--- config.mk ---
export PLATFORM = asap7
export DESIGN_NAME = vga_line_buf
export DESIGN_NICKNAME = d
export VERILOG_FILES = /design/src/rtl/vga_pkg.sv /design/src/rtl/vga_byte_packer.sv /design/src/rtl/vga_line_buf.sv
export SDC_FILE = /design/constraint.sdc
export NUM_CORES = 1
export LEC_CHECK = 0
export ABC_AREA = 1
export BUFFER_PORTS_ARGS = -buffer_cell BUFx4_ASAP7_75t_R
export CAP_MARGIN = 20
export CORE_ASPECT_RATIO = 0.7
export CORE_MARGIN = 1.2
export CORE_UTILIZATION = 43
export CORNER = TC
export CTS_CLUSTER_SIZE = 12
export DETAILED_ROUTE_END_ITERATION = 16
export SLEW_MARGIN = 20
export SYNTH_ARGS = -nofsm -noshare
export SYNTH_HDL_FRONTEND = slang
export SYNTH_SLANG_ARGS = --single-unit
--- constraint.sdc ---
# times in ps, capacitances in fF
create_clock -name clk_sys -period 713 [get_ports clk_sys]
set_input_delay 35.65 -clock clk_sys [delete_from_list [all_inputs] [get_ports clk_sys]]
set_output_delay 35.65 -clock clk_sys [all_outputs]
set_load 1 [all_outputs]
--- src/rtl/vga_pkg.sv ---
// Shared types and helpers for the camera-to-VGA line capture buffer.
package vga_pkg;

  typedef enum logic [1:0] {
    ST_IDLE,
    ST_WAIT_LINE,
    ST_CAPTURE,
    ST_DONE
  } cap_state_e;

  localparam int VGA_H_BYTES = 1280;
  localparam int VGA_V_LINES = 480;

  function automatic int clog2(input int v);
    int r;
    r = 0;
    for (int i = 0; i < 31; i++)
      if ((1 << i) < v) r = i + 1;
    return r;
  endfunction

endpackage

--- src/rtl/vga_byte_packer.sv ---
// Packs camera bytes MSB-first into BYTES_PER_WORD-byte words; the byte
// counter restarts on every first byte of a line, so partial words are dropped.
module vga_byte_packer
  import vga_pkg::*;
#(
  parameter int BYTES_PER_WORD = 2
) (
  input  logic                        clk_sys,
  input  logic                        rst_n,
  input  logic                        i_cap,
  input  logic                        i_sol,
  input  logic [7:0]                  i_byte,
  output logic [8*BYTES_PER_WORD-1:0] o_word,
  output logic                        o_word_vld
);

  localparam int CW = (clog2(BYTES_PER_WORD) < 1) ? 1 : clog2(BYTES_PER_WORD);

  logic [CW-1:0] r_cnt;
  logic [CW-1:0] w_cnt_eff;

  // The line-start byte is always byte 0 of a fresh word.
  assign w_cnt_eff  = i_sol ? '0 : r_cnt;
  assign o_word_vld = i_cap && (w_cnt_eff == CW'(BYTES_PER_WORD - 1));

  always_ff @(posedge clk_sys or negedge rst_n) begin
    if (!rst_n)     r_cnt <= '0;
    else if (i_cap) r_cnt <= o_word_vld ? '0 : w_cnt_eff + CW'(1);
    else if (i_sol) r_cnt <= '0;
  end

  generate
    if (BYTES_PER_WORD == 1) begin : g_single
      assign o_word = i_byte;
    end else begin : g_shift
      logic [8*(BYTES_PER_WORD-1)-1:0] r_sr;
      assign o_word = {r_sr, i_byte};
      always_ff @(posedge clk_sys or negedge rst_n) begin
        if (!rst_n)     r_sr <= '0;
        else if (i_cap) r_sr <= o_word[8*(BYTES_PER_WORD-1)-1:0];
      end
    end
  endgenerate

endmodule

--- src/rtl/vga_line_buf.sv ---
// Captures a NUM_LINES window of camera lines into the VGA line RAM.
// Define VGA_LINE_BUF_PINGPONG_EN to alternate windows between two RAM banks.
module vga_line_buf
  import vga_pkg::*;
#(
  parameter int BYTES_PER_WORD = 2,
  parameter int WORDS_PER_LINE = VGA_H_BYTES / 2,
  parameter int NUM_LINES      = 4,
  parameter int ADDR_W         = 12
) (
  input  logic                        clk_sys,
  input  logic                        rst_n,
  input  logic [15:0]                 num_line,
  input  logic [15:0]                 num_pclk,
  input  logic [7:0]                  data_pclk,
  input  logic                        data_vld,
  input  logic                        cap_en,
  input  logic [15:0]                 line_start,
  output logic [8*BYTES_PER_WORD-1:0] ram_wdata,
  output logic [ADDR_W-1:0]           ram_waddr,
  output logic                        ram_wren,
  output logic                        cap_busy,
  output logic                        cap_done,
  output logic                        cap_bank
);

  cap_state_e r_state, w_state_nxt;

  logic [15:0]                 r_ls, r_end, r_widx;
  logic [16:0]                 w_end_sum;
  logic [15:0]                 w_end_sat, w_idx_eff;
  logic                        w_sol, w_in_win, w_cap, w_arm, w_idx_ok;
  logic [8*BYTES_PER_WORD-1:0] w_word;
  logic                        w_word_vld;
  logic [ADDR_W-1:0]           w_base, w_waddr;

  assign w_sol     = data_vld && (num_pclk == 16'd0);
  assign w_in_win  = (num_line >= r_ls) && (num_line <= r_end);
  assign w_end_sum = {1'b0, line_start} + 17'(NUM_LINES - 1);
  assign w_end_sat = w_end_sum[16] ? 16'hFFFF : w_end_sum[15:0];

  always_comb begin
    w_state_nxt = r_state;
    w_cap       = 1'b0;
    w_arm       = 1'b0;
    case (r_state)
      ST_IDLE: begin
        if (cap_en) begin
          w_state_nxt = ST_WAIT_LINE;
          w_arm       = 1'b1;
        end
      end
      ST_WAIT_LINE: begin
        if (!cap_en) begin
          w_state_nxt = ST_IDLE;
        end else if (w_sol && (num_line == r_ls)) begin
          w_state_nxt = ST_CAPTURE;
          w_cap       = 1'b1;
        end
      end
      ST_CAPTURE: begin
        // Leaving the window either way (past the end or frame wrap) closes it.
        if (data_vld) begin
          if (w_in_win) w_cap = 1'b1;
          else          w_state_nxt = ST_DONE;
        end
      end
      ST_DONE:  w_state_nxt = cap_en ? ST_WAIT_LINE : ST_IDLE;
      default:  w_state_nxt = ST_IDLE;
    endcase
  end

  always_ff @(posedge clk_sys or negedge rst_n) begin
    if (!rst_n) begin
      r_state <= ST_IDLE;
      r_ls    <= '0;
      r_end   <= '0;
    end else begin
      r_state <= w_state_nxt;
      if (w_arm) begin
        r_ls  <= line_start;
        r_end <= w_end_sat;
      end
    end
  end

  assign cap_busy = (r_state == ST_WAIT_LINE) || (r_state == ST_CAPTURE);
  assign cap_done = (r_state == ST_DONE);

  vga_byte_packer #(
    .BYTES_PER_WORD(BYTES_PER_WORD)
  ) u_packer (
    .clk_sys   (clk_sys),
    .rst_n     (rst_n),
    .i_cap     (w_cap),
    .i_sol     (w_sol),
    .i_byte    (data_pclk),
    .o_word    (w_word),
    .o_word_vld(w_word_vld)
  );

  // Word index saturates at WORDS_PER_LINE so overlong lines stay suppressed.
  assign w_idx_eff = w_sol ? 16'd0 : r_widx;
  assign w_idx_ok  = 32'(w_idx_eff) < WORDS_PER_LINE;
  assign w_base    = ADDR_W'(32'(num_line - r_ls) * WORDS_PER_LINE + 32'(w_idx_eff));

  always_ff @(posedge clk_sys or negedge rst_n) begin
    if (!rst_n)                        r_widx <= '0;
    else if (w_sol)                    r_widx <= w_word_vld ? 16'd1 : 16'd0;
    else if (w_word_vld && w_idx_ok)   r_widx <= r_widx + 16'd1;
  end

`ifdef VGA_LINE_BUF_PINGPONG_EN
  logic r_wr_bank, r_cap_bank, w_close;

  assign w_close  = (r_state == ST_CAPTURE) && data_vld && !w_in_win;
  assign w_waddr  = {r_wr_bank, w_base[ADDR_W-2:0]};
  assign cap_bank = r_cap_bank;

  always_ff @(posedge clk_sys or negedge rst_n) begin
    if (!rst_n) begin
      r_wr_bank  <= 1'b0;
      r_cap_bank <= 1'b0;
    end else if (w_close) begin
      r_cap_bank <= r_wr_bank;
      r_wr_bank  <= ~r_wr_bank;
    end
  end
`else
  assign w_waddr  = w_base;
  assign cap_bank = 1'b0;
`endif

  always_ff @(posedge clk_sys or negedge rst_n) begin
    if (!rst_n) begin
      ram_wren  <= 1'b0;
      ram_wdata <= '0;
      ram_waddr <= '0;
    end else begin
      ram_wren <= w_word_vld && w_idx_ok;
      if (w_word_vld && w_idx_ok) begin
        ram_wdata <= w_word;
        ram_waddr <= w_waddr;
      end
    end
  end

endmodule

==> results of run 1 <==
==> kinds of logic after synthesis <==
kind of cell	count (synthesis)
AND/OR/NAND/NOR	252
AO/OA/AOI/OAI	142
buffers and inverters	130
flip-flops	88
XOR/XNOR	56
adder cells (fa/ha/maj)	6
other	2
==> power by group through the flow <==
stage                     Clock [mW]  Combinational [mW]  Sequential (mW)
after floorplan                    0               0.317            0.210
after global placement             0               0.352            0.214
after detailed placement           0               0.356            0.215
after CTS                     0.0955               0.359            0.211
after global routing          0.0995               0.378            0.214
final                         0.0935               0.359            0.211
==> critical path, stage by stage (launching register included) <==
cell	delay [ps]
DFFASRHQNx1	76
NOR2x1	29
FAx1	109
XOR2x2	60
XNOR2x2	39
FAx1	46
AND3x1	43
OAI21x1	14
AOI21x1	14
NOR2x1	14
OAI21x1	12
==> through the flow <==
stage	hold WS [ps]	setup WS (ps)
final	4.325	233.9
after global routing	1.396	213.9
after CTS	3.053	230.4
after detailed placement	58.11	234.7
after global placement	57.72	246.1
after floorplan	14.49	266.4
==> cell type report <==
type                    instances  area (um2)
fillers                      1097       97.18
multi-input cells             456       50.51
flip-flops and latches         88       33.36
repair buffers                120       12.07
inverters                     105       4.622
tie cells                      89       3.893
well taps                      88       2.566
clock inverters                 7       1.458
clock buffers                   9      0.9185
==> layer usage <==
metal  track usage [%]  share of wire, %  vias to the layer above
M3               13.38                44                      222
M7                   0                 0                        -
M2               19.21                46                     3383
M5               1.850               2.7                        0
M1                   -                 -                     2394
M6                   0                 0                        0
M4               2.291               7.5                       48
==> registers in the layout (all words and copies together) (netlist names) <==
register	flops
r_end	16
u_packer.r_cnt	1
ram_waddr	12
r_widx	16
ram_wren	1
r_state	2
r_ls	16
u_packer.g_shift.r_sr	8
ram_wdata	16
==> synth_stat cells, drive strengths merged <==
cell type  number  area, um2
AND2           21      1.837
AND3           10     0.9914
AND4            1     0.1021
AND5            1     0.1166
AO21           22      1.925
AOI21          35      4.082
AOI22          12      1.750
BUF            25      3.383
DFFASRHQN      88      33.36
FA              4     0.8165
INV           105      4.622
MAJ             2     0.2624
NAND2         113      10.82
NAND3           5     0.8019
NOR2           75      6.736
NOR3            6     0.9623
OA21           12      1.225
OAI21          57      6.648
OAI22           4     0.5832
OR2             4     0.3499
OR3            12      1.050
OR4             2     0.2041
OR5             2     0.2333
TIEHI           1    0.04374
TIELO           1    0.04374
XNOR2          17      2.741
XOR2           39      6.269
==> final timing paths <==
check	endpoint	slack, ps	depth (start not counted)
worst min register to register	ram_wdata[10]$_DFFE_PN0P_	53	1
max in group asynchronous	r_ls[4]$_DFFE_PN0P_	635	5
worst max register to register	ram_waddr[11]$_DFFE_PN0P_	234	10
min in group asynchronous	r_ls[12]$_DFFE_PN0P_	10	4
worst min-delay path	ram_wdata[0]$_DFFE_PN0P_	4	4
worst max-delay path	ram_waddr[11]$_DFFE_PN0P_	234	10
==> key figures, run 1 <==
Clocking
  • Clock latency on the worst-skew pair: 69 ps
  • CTS tree: built
  • CTS root buf: BUFx4
  • Num CTS Buffers: 9
  • Post-CTS Setup Repair Bufs: 0
  • CTS Hold Bufs: 22
  • Htree depth: 3
  • CTS max path bufs: 2
  • Clock sink count: 88
  • Post_cts resized: 0
  • Reg clk slew, reported paths: 33 ps

Yosys
  • Simple-Gate Fraction of Synth Area: a little over a quarter
  • Avg Inst Size Synth: 0.1360 um2
  • Area share of fa/ha/maj cells after synthesis: 1.173%
  • Syn Std Cell Area: about 92 um2
  • Compound-cell area share of the yosys netlist: 17.63%
  • XOR/XNOR share of the synthesized area: between 9 and 10%
  • Synthesized instance count: between 600 and 700
  • Cell variety after synth: 37
  • Largest family of logic cells by synthesized area: simple AND/OR/NAND/NOR gates
  • Register area share after synthesis: 36.28%
  • Synth warn: 1
  • Post-synthesis register bit count: 88

Critical path
  • R2R Path Start: r_ls[0]$_DFFE_PN0P_
  • Max FO, Critical Path: 4
  • Startpoint types: flip-flop
  • Worst path required time: around 760 ps
  • Crit. Startpoint: r_ls[0]$_DFFE_PN0P_
  • Critical Path End Type: flip-flop
  • Arrival time at the worst endpoint: ~530 ps
  • Crit Path Category: flip-flop to flip-flop

Finish
  • Final core occ: 52.96%
  • Ratio of cells with drive above 1 in the final layout: between 20% and 30%
  • Non-Filler Instances: 962
  • Leading cell types in the layout, fill and taps excluded: INVx1 (103), BUFx4 (99), NAND2x1 (97)
  • ANT cells: 0
  • Area grow syn2layout: 18.96%
  • Total Nets Final: a little over 900
  • Most common cell after layout, fill and taps aside: INVx1
  • Post-layout instance area: 109.4 um2

Routing
  • # DRC: 0
  • DRT Pass-1 Iters: 3
  • Overall routed net length: between 1500 and 2000 um
  • Routed vias: ~6,000
  • Starting DRT DRC Count: 91
  • Drt via density: about 6.3
  • WL/cell: around 1.8 um
  • ANT nets after route: 0
  • WL M4: between 100 and 150 um
  • M3 wire length: approximately 750 um
  • M2 wire length: 785 um

STA
  • Setup violators final: 0
  • Final Skew: around 6.2 ps
  • Slew @ Worst Pin: 182.5 ps
  • RSZ-0062 raised after global routing: false
  • Final Hold Fails: 0
  • Final slew viol count: 0
  • Setup TNS: 0 ps
  • Final cycle utilization of the critical path: around 67%
  • Slew Limit Headroom: 42.98%
  • Fmax: around 2.1 GHz
  • Minimum clock period: between 400 and 500 ps

Power
  • Pwr per Cell Area: a little over 6000 mW/mm2
  • Sw Pwr: between 0.2 and 0.3 mW
  • Clock share of power: 14.1%
  • Total power draw: 0.6632 mW
  • Sw frac: between 40 and 50%
  • Sequential share of power: a little under a third
  • Int Power: roughly 0.37 mW
  • VDD IR-drop max: approximately 0.0016 V
  • Lkg Pwr: between 80 and 90 nW
  • Combinational Power Share: 54.1%

Hold path
  • HP Start: data_pclk[0]
  • Hold Path Class: input pin to flip-flop

Global routing
  • Total gr overflow: 0
  • Vias in the first global route: between 5,000 and 6,000
  • Largest net degree at the start of global routing: 89
  • Total Routing Usage GR: between 7 and 8%
  • Global-route wire length before repair: between 2000 and 3000 um

Job
  • Max-Cap Viols: 0

Floorplan
  • Core Box Area: ~210 um2
  • Die width: 19.88 um
  • Std-Cell Rows: 44
  • Chip height: roughly 15 um
  • Initial Util: 44.52%
  • IO Pins: between 90 and 100
  • Die ar.: a little under 300 um2

Placed design
  • Placer Congestion: around 0.56
  • Placed cell area: about 100 um2
  • Placed cell count: slightly above 900
  • Port buffer count: 90
  • Post-DP HPWL: about 1300 um

Status
  • Outcome: complete, no violations
Power figures use the tool's default switching activity.
==> inputs of run 2 (changes only) <==
PLACE_DENSITY = 0.66   (was unset)
clock period = 440 ps   (was 713 ps; I/O delays follow)
==> key figures, run 2 (synthesis gave the netlist of run 1 again) <==
Status
  • Outcome: complete, no violations (unchanged)

Hold path
  • Hold Path Class: input pin to flip-flop (unchanged)

Power
  • Sequential share of power: 30.9% (was 31.8%)
  • Lkg Pwr: 86.06 nW (was 82.13 nW)
  • Pwr per Cell Area: 9727 mW/mm2 (was 6062 mW/mm2)
  • Combinational Power Share: 55.2% (was 54.1%)
  • VDD IR-drop max: 0.002820 V (was 0.001600 V)
  • Sw Pwr: 0.4881 mW (was 0.2964 mW)
  • Clock share of power: 13.9% (was 14.1%)
  • Sw frac: 44.58% (was 44.69%)
  • Int Power: 0.6069 mW (was 0.3667 mW)

Placed design
  • Placer Congestion: 0.5455 (was 0.5555)
  • Port buffer count: 90 (unchanged)
  • Post-DP HPWL: 1349 um (was 1334 um)

Routing
  • WL M4: 159 um (was 128 um)
  • ANT nets after route: 0 (unchanged)
  • # DRC: 0 (unchanged)
  • Routed vias: 6,319 (was 6,047)
  • DRT Pass-1 Iters: 3 (unchanged)
  • Overall routed net length: 1773 um (was 1715 um)
  • M3 wire length: 807 um (was 753 um)
  • M2 wire length: 756 um (was 785 um)
  • Starting DRT DRC Count: 91 (unchanged)
  • WL/cell: 1.768 um (was 1.783 um)
  • Drt via density: 6.300 (was 6.286)

Global routing
  • Vias in the first global route: 6,016 (was 5,733)
  • Global-route wire length before repair: 2879 um (was 2808 um)
  • Largest net degree at the start of global routing: 89 (unchanged)
  • Total Routing Usage GR: 7.615% (was 7.480%)
  • Total gr overflow: 0 (unchanged)

STA
  • Minimum clock period: 422.4 ps (was 479.1 ps)
  • Final slew viol count: 0 (unchanged)
  • RSZ-0062 raised after global routing: false (unchanged)
  • Final Skew: 6.937 ps (was 6.164 ps)
  • Setup violators final: 0 (unchanged)
  • Hold_ws: 3.641 ps (was 4.325 ps)
  • Final cycle utilization of the critical path: 95.99% (was 67.20%)
  • Slew Limit Headroom: 45.55% (was 42.98%)
  • Final Hold Fails: 0 (unchanged)
  • Slew @ Worst Pin: 174.2 ps (was 182.5 ps)
  • Fmax: 2.368 GHz (was 2.087 GHz)

Job
  • Max-Cap Viols: 0 (unchanged)

Clocking
  • Num CTS Buffers: 9 (unchanged)
  • Clock sink count: 88 (unchanged)
  • CTS max path bufs: 2 (unchanged)
  • Post_cts resized: 0 (unchanged)
  • CTS tree: built (unchanged)
  • CTS root buf: BUFx4 (unchanged)
  • Clock latency on the worst-skew pair: 70 ps (was 69 ps)
  • Htree depth: 3 (unchanged)
  • Reg clk slew, reported paths: 33 ps (about the same)

Finish
  • Area grow syn2layout: 22.44% (was 18.96%)
  • Total Nets Final: 974 (was 933)
  • Ratio of cells with drive above 1 in the final layout: 31.91% (was 28.72%)
  • Layout filler cell count: 1,045 (was 1,097)
  • Leading cell types in the layout, fill and taps excluded: INVx1 (103), BUFx4 (99), NAND2x1 (97) (unchanged)
  • ANT cells: 0 (unchanged)
  • Most common cell after layout, fill and taps aside: INVx1 (unchanged)
  • Final core occ: 54.50% (was 52.96%)

Critical path
  • Crit Path Category: flip-flop to flip-flop (unchanged)
  • Worst path required time: 489 ps (was 761 ps)
  • Critical Path End Type: flip-flop (unchanged)
  • Arrival time at the worst endpoint: 472 ps (was 527 ps)
  • Max FO, Critical Path: 4 (unchanged)
  • Startpoint types: flip-flop (unchanged)

Floorplan
  • Die ar.: 290.9 um2 (unchanged)
  • Initial Util: 44.52% (unchanged)
  • IO Pins: 92 (unchanged)
  • Chip height: 14.64 um (unchanged)
  • Core Box Area: 206.6 um2 (unchanged)
  • Die width: 19.88 um (unchanged)
  • Std-Cell Rows: 44 (unchanged)
## run 2: power groups by stage
stage	Combinational (mW)	Sequential, mW	Clock (mW)
after global routing	0.634	0.343	0.162
after floorplan	0.513	0.340	0
after detailed placement	0.588	0.345	0
after global placement	0.578	0.343	0
final	0.605	0.338	0.152
after CTS	0.602	0.338	0.155
## run 2: metrics by stage
stage	TNS, ps	power [mW]	area, um2	instances	setup slack, ps
3_3_place_gp	-2.976	0.9209	105.2	927	-2.976
2_1_floorplan	-2.387	0.8530	95.76	763	-2.387
6_report	0	1.095	112.6	1003	17.65
3_5_place_dp	-10.09	0.9330	105.2	927	-10.09
5_1_grt	0	1.139	112.6	1003	5.128
4_1_cts	0	1.095	111.2	993	18.70
## run 2: routing by layer
metal  part of all wire (%)  track usage, %
M4                      9.0           2.507
M5                      2.8           1.964
M3                       46           14.11
M2                       43           18.76
M7                        0               0
M6                        0               0
## run 2: path summary, 6_finish.rpt
| path | cells past startpoint | from | end | slack [ps] |
|---|---|---|---|---|
| worst max register to register | 12 | r_ls[2]$_DFFE_PN0P_ | ram_waddr[11]$_DFFE_PN0P_ | 18 |
| max in group asynchronous | 6 | rst_n | r_state[0]$_DFFE_PN0P_ | 355 |
| worst min register to register | 1 | u_packer.g_shift.r_sr[7]$_DFFE_PN0P_ | ram_wdata[15]$_DFFE_PN0P_ | 53 |
| worst min-delay path | 4 | line_start[10] | r_end[10]$_DFFE_PN0P_ | 4 |
| min in group asynchronous | 5 | rst_n | r_widx[10]$_DFFE_PN0P_ | 14 |
| worst max-delay path | 12 | r_ls[2]$_DFFE_PN0P_ | ram_waddr[11]$_DFFE_PN0P_ | 18 |
## run 2: what timing repair did
item / CTS / global route
hold buffers: 49 / 8
setup endpoints to repair: 1 / 0
setup buffers: 1 / 0
endpoints found under the hold margin: 77 / 19
## run 2: layout make-up
cell class,count,area [um2],share of cell area [%]
Sequential cell,88,33.36,29.63
Timing Repair Buffer,161,15.27,13.56
Clock buffer,9,0.9185,0.8158
Tie cell,89,3.893,3.458
Tap cell,88,2.566,2.279
Multi-Input combinational cell,456,50.51,44.86
Inverter,105,4.622,4.105
Clock inverter,7,1.458,1.295
## run 2: worst max-delay path, cell delays in order, from the launching register on
cell and delay [ps]:
DFFASRHQNx1 82, XOR2x2 54, NAND3x1 18, NAND2x1 16
XOR2x2 31, XOR2x2 38, XNOR2x2 38, FAx1 32
AND3x1 38, OAI21x1 14, AOI21x1 14, NOR2x1 14
OAI21x1 12
==> inputs of run 3 (changes only) <==
ABC_AREA = unset   (was 1)
PLACE_DENSITY = 0.67   (was 0.66)
==> key figures, run 3 <==
Critical path
  • Critical Path End Type: flip-flop (unchanged)
  • Arrival time at the worst endpoint: 527 ps (was 472 ps)
  • Worst path required time: 489 ps (about the same)
  • Startpoint types: flip-flop (unchanged)
  • Crit Path Category: flip-flop to flip-flop (unchanged)
  • Max FO, Critical Path: 2 (was 4)

Finish
  • ANT cells: 0 (unchanged)
  • Layout filler cell count: 950 (was 1,045)
  • Ratio of cells with drive above 1 in the final layout: 43.57% (was 31.91%)
  • Final core occ: 56.48% (was 54.50%)
  • Leading cell types in the layout, fill and taps excluded: BUFx4 (99), DFFASRHQNx1 (88), TIEHIx1 (88) (was INVx1 (103), BUFx4 (99), NAND2x1 (97))
  • Most common cell after layout, fill and taps aside: BUFx4 (was INVx1)
  • Area grow syn2layout: 27.94% (was 22.44%)
  • Total Nets Final: 844 (was 974)

STA
  • Setup violators final: 1 (was 0)
  • Minimum clock period: 477.8 ps (was 422.4 ps)
  • Setup TNS: -37.78 ps (was 0 ps)
  • Final Hold Fails: 0 (unchanged)
  • RSZ-0062 raised after global routing: true (was false)
  • Slew @ Worst Pin: 168.5 ps (was 174.2 ps)
  • Hold_ws: 4.289 ps (was 3.641 ps)
  • Final Skew: 4.527 ps (was 6.937 ps)
  • Final cycle utilization of the critical path: 108.6% (was 95.99%)
  • Slew Limit Headroom: 47.36% (was 45.55%)
  • Fmax: 2.093 GHz (was 2.368 GHz)
  • Final slew viol count: 0 (unchanged)
  • Worst Slack Setup Final: -37.78 ps (was 17.65 ps)

Clocking
  • Reg clk slew, reported paths: 28 ps (was 33 ps)
  • Num CTS Buffers: 9 (unchanged)
  • CTS tree: built (unchanged)
  • Clock sink count: 88 (unchanged)
  • Clock latency on the worst-skew pair: 66 ps (was 70 ps)
  • CTS root buf: BUFx4 (unchanged)
  • Htree depth: 3 (unchanged)
  • CTS max path bufs: 2 (unchanged)

Global routing
  • Largest net degree at the start of global routing: 89 (unchanged)
  • GR Util M2: 18.50% (was 18.76%)
  • Global-route wire length before repair: 2540 um (was 2879 um)
  • Total Routing Usage GR: 7.536% (was 7.615%)
  • Vias in the first global route: 5,334 (was 6,016)
  • M3 usage: 13.94% (was 14.11%)
  • GR Util M4: 2.159% (was 2.507%)
  • Total gr overflow: 0 (unchanged)
  • Most Used Layer, Global Route: M2 (unchanged)

Placed design
  • Placer Congestion: 0.5527 (was 0.5455)
  • Post-DP HPWL: 1157 um (was 1349 um)
  • Placement Setup Slack: -61.02 ps (was -10.09 ps)
  • Port buffer count: 90 (unchanged)

Status
  • Failing checks: setup timing
  • Outcome: finished with violations (was complete, no violations)

Yosys
  • Post-synthesis register bit count: 88 (unchanged)
  • Top-count cell post-synth: DFFASRHQNx1 (was INVx1)
  • Post-synth top cells: DFFASRHQNx1 (88), INVx1 (59), NAND2x1 (41) (was INVx1 (103), NAND2x1 (97), DFFASRHQNx1 (88))
  • Avg Inst Size Synth: 0.1475 um2 (was 0.1360 um2)
  • Syn Std Cell Area: 78.91 um2 (was 91.96 um2)
  • Commonest register cell after synthesis: DFFASRHQNx1 (unchanged)
  • Top cell type's share of synthesized area: 42.28% (was 36.28%)
  • Area leader, netlist: DFFASRHQNx1 (unchanged)
  • Register area share after synthesis: 42.28% (was 36.28%)
  • Synth async-reset ratio: 100.0% (unchanged)
  • Synthesized instance count: 535 (was 676)
  • Cell variety after synth: 43 (was 37)
  • Synth warn: 1 (unchanged)
  • Synth top area cells: DFFASRHQNx1 (42%), XOR2x2 (5.1%), NAND2x1 (4.5%) (was DFFASRHQNx1 (36%), NAND2x1 (9.2%), OAI21x1 (7.2%))

Power
  • VDD IR-drop max: 0.002498 V (was 0.002820 V)
  • Lkg Pwr: 84.98 nW (was 86.06 nW)
  • Total power draw: 0.5340 mW (was 1.095 mW)
  • Pwr per Cell Area: 5290 mW/mm2 (was 9727 mW/mm2)

Routing
  • DRT Pass-1 Iters: 4 (was 3)
  • # DRC: 0 (unchanged)
  • WL/cell: 1.789 um (was 1.768 um)
  • Routed vias: 5,624 (was 6,319)
  • ANT nets after route: 0 (unchanged)
  • Starting DRT DRC Count: 130 (was 91)
  • Drt via density: 6.487 (was 6.300)
  • Overall routed net length: 1551 um (was 1773 um)

Hold path
  • Hold Path Class: input pin to flip-flop (unchanged)

Job
  • Max-Cap Viols: 0 (unchanged)

Floorplan
  • Die width: 18.59 um (was 19.88 um)
  • Core Box Area: 178.7 um2 (was 206.6 um2)
  • Die ar.: 255.3 um2 (was 290.9 um2)
  • Std-Cell Rows: 41 (was 44)
  • Initial Util: 44.15% (was 44.52%)
  • Chip height: 13.73 um (was 14.64 um)
  • IO Pins: 92 (unchanged)
run 3: cell types whose count changed after synthesis, moves of 13 or more:
cell     previous run  this run
AOI21x1            35        13
INVx1             103        59
NAND2x1            97        41
NAND2x2            16         2
NOR2x1             72        35
OA211x2             0        16
OA21x2             12        35
OAI21x1            57        12
XOR2x2             38        25
run 3: path summary, 6_finish.rpt:
path | cells past startpoint | start | to | slack (ps)
worst max-delay path | 14 | r_ls[0]$_DFFE_PN0P_ | ram_waddr[11]$_DFFE_PN0P_ | -38
worst min-delay path | 3 | line_start[0] | r_ls[0]$_DFFE_PN0P_ | 4
worst max register to register | 14 | r_ls[0]$_DFFE_PN0P_ | ram_waddr[11]$_DFFE_PN0P_ | -38
worst min register to register | 1 | r_end[9]$_DFFE_PN0P_ | r_end[9]$_DFFE_PN0P_ | 59
max in group asynchronous | 6 | rst_n | r_widx[10]$_DFFE_PN0P_ | 340
min in group asynchronous | 5 | rst_n | r_ls[12]$_DFFE_PN0P_ | 13
run 3: repair_timing:
| action | in CTS | in global routing |
|---|---|---|
| endpoints found under the hold margin | 48 | 46 |
| pin swaps | 9 | 4 |
| hold buffers | 46 | 4 |
| setup buffers | 4 | 0 |
| endpoints found under the setup margin | 1 | 1 |
| resized for setup | 1 | 0 |
| cloned | 0 | 0 |
run 3: power breakdown:
group | switching (mW) | leakage [nW] | internal [mW]
Sequential | 0.0144 | 16.1 | 0.198
Clock | 0.0877 | 2.14 | 0.0585
Combinational | 0.0727 | 66.7 | 0.103
run 3: cells by family after synthesis:
family	count (synthesis)	synth area share, %
flip-flops	88	42.28
AO/OA/AOI/OAI	131	18.26
adder cells (fa/ha/maj)	11	2.199
XOR/XNOR	41	8.407
AND/OR/NAND/NOR	177	22.36
buffers and inverters	85	6.393
other	2	0.1109
run 3: final cells by class:
type	count	area [um2]	share of cell area [%]
clock buffer	11	1.268	1.256
clock inverter	5	0.4811	0.4766
inverter	61	2.726	2.701
multi-input combinational	360	40.42	40.03
sequential	88	33.36	33.04
tap	82	2.391	2.369
tie	89	3.893	3.856
timing repair buffer	171	16.42	16.26
run 3: worst max-delay path, stage by stage, from the launching register on:
cell         delay (ps)
DFFASRHQNx1          65
OR2x2                31
INVx2                10
FAx1                 21
XOR2x2               43
BUFx6f               18
XOR2x2               28
FAx1                 32
FAx1                 27
XNOR2x2              35
XNOR2x2              35
XNOR2x2              29
XNOR2x2              35
XNOR2x2              29
OA21x2               20
run 3: layer usage:
layer	up-vias	share of wire [%]	routed length, um
M7	-	0	0
M6	0	0	0
M5	0	4.4	69
M4	66	8.3	129
M3	288	45	705
M2	3096	42	646
M1	2174	-	-
run 3: metrics by stage:
stage | instances | area (um2)
3_5_place_dp | 795 | 94.26
6_report | 867 | 101.0
5_1_grt | 867 | 101.0
4_1_cts | 861 | 99.79
3_3_place_gp | 795 | 94.26
2_1_floorplan | 622 | 82.76
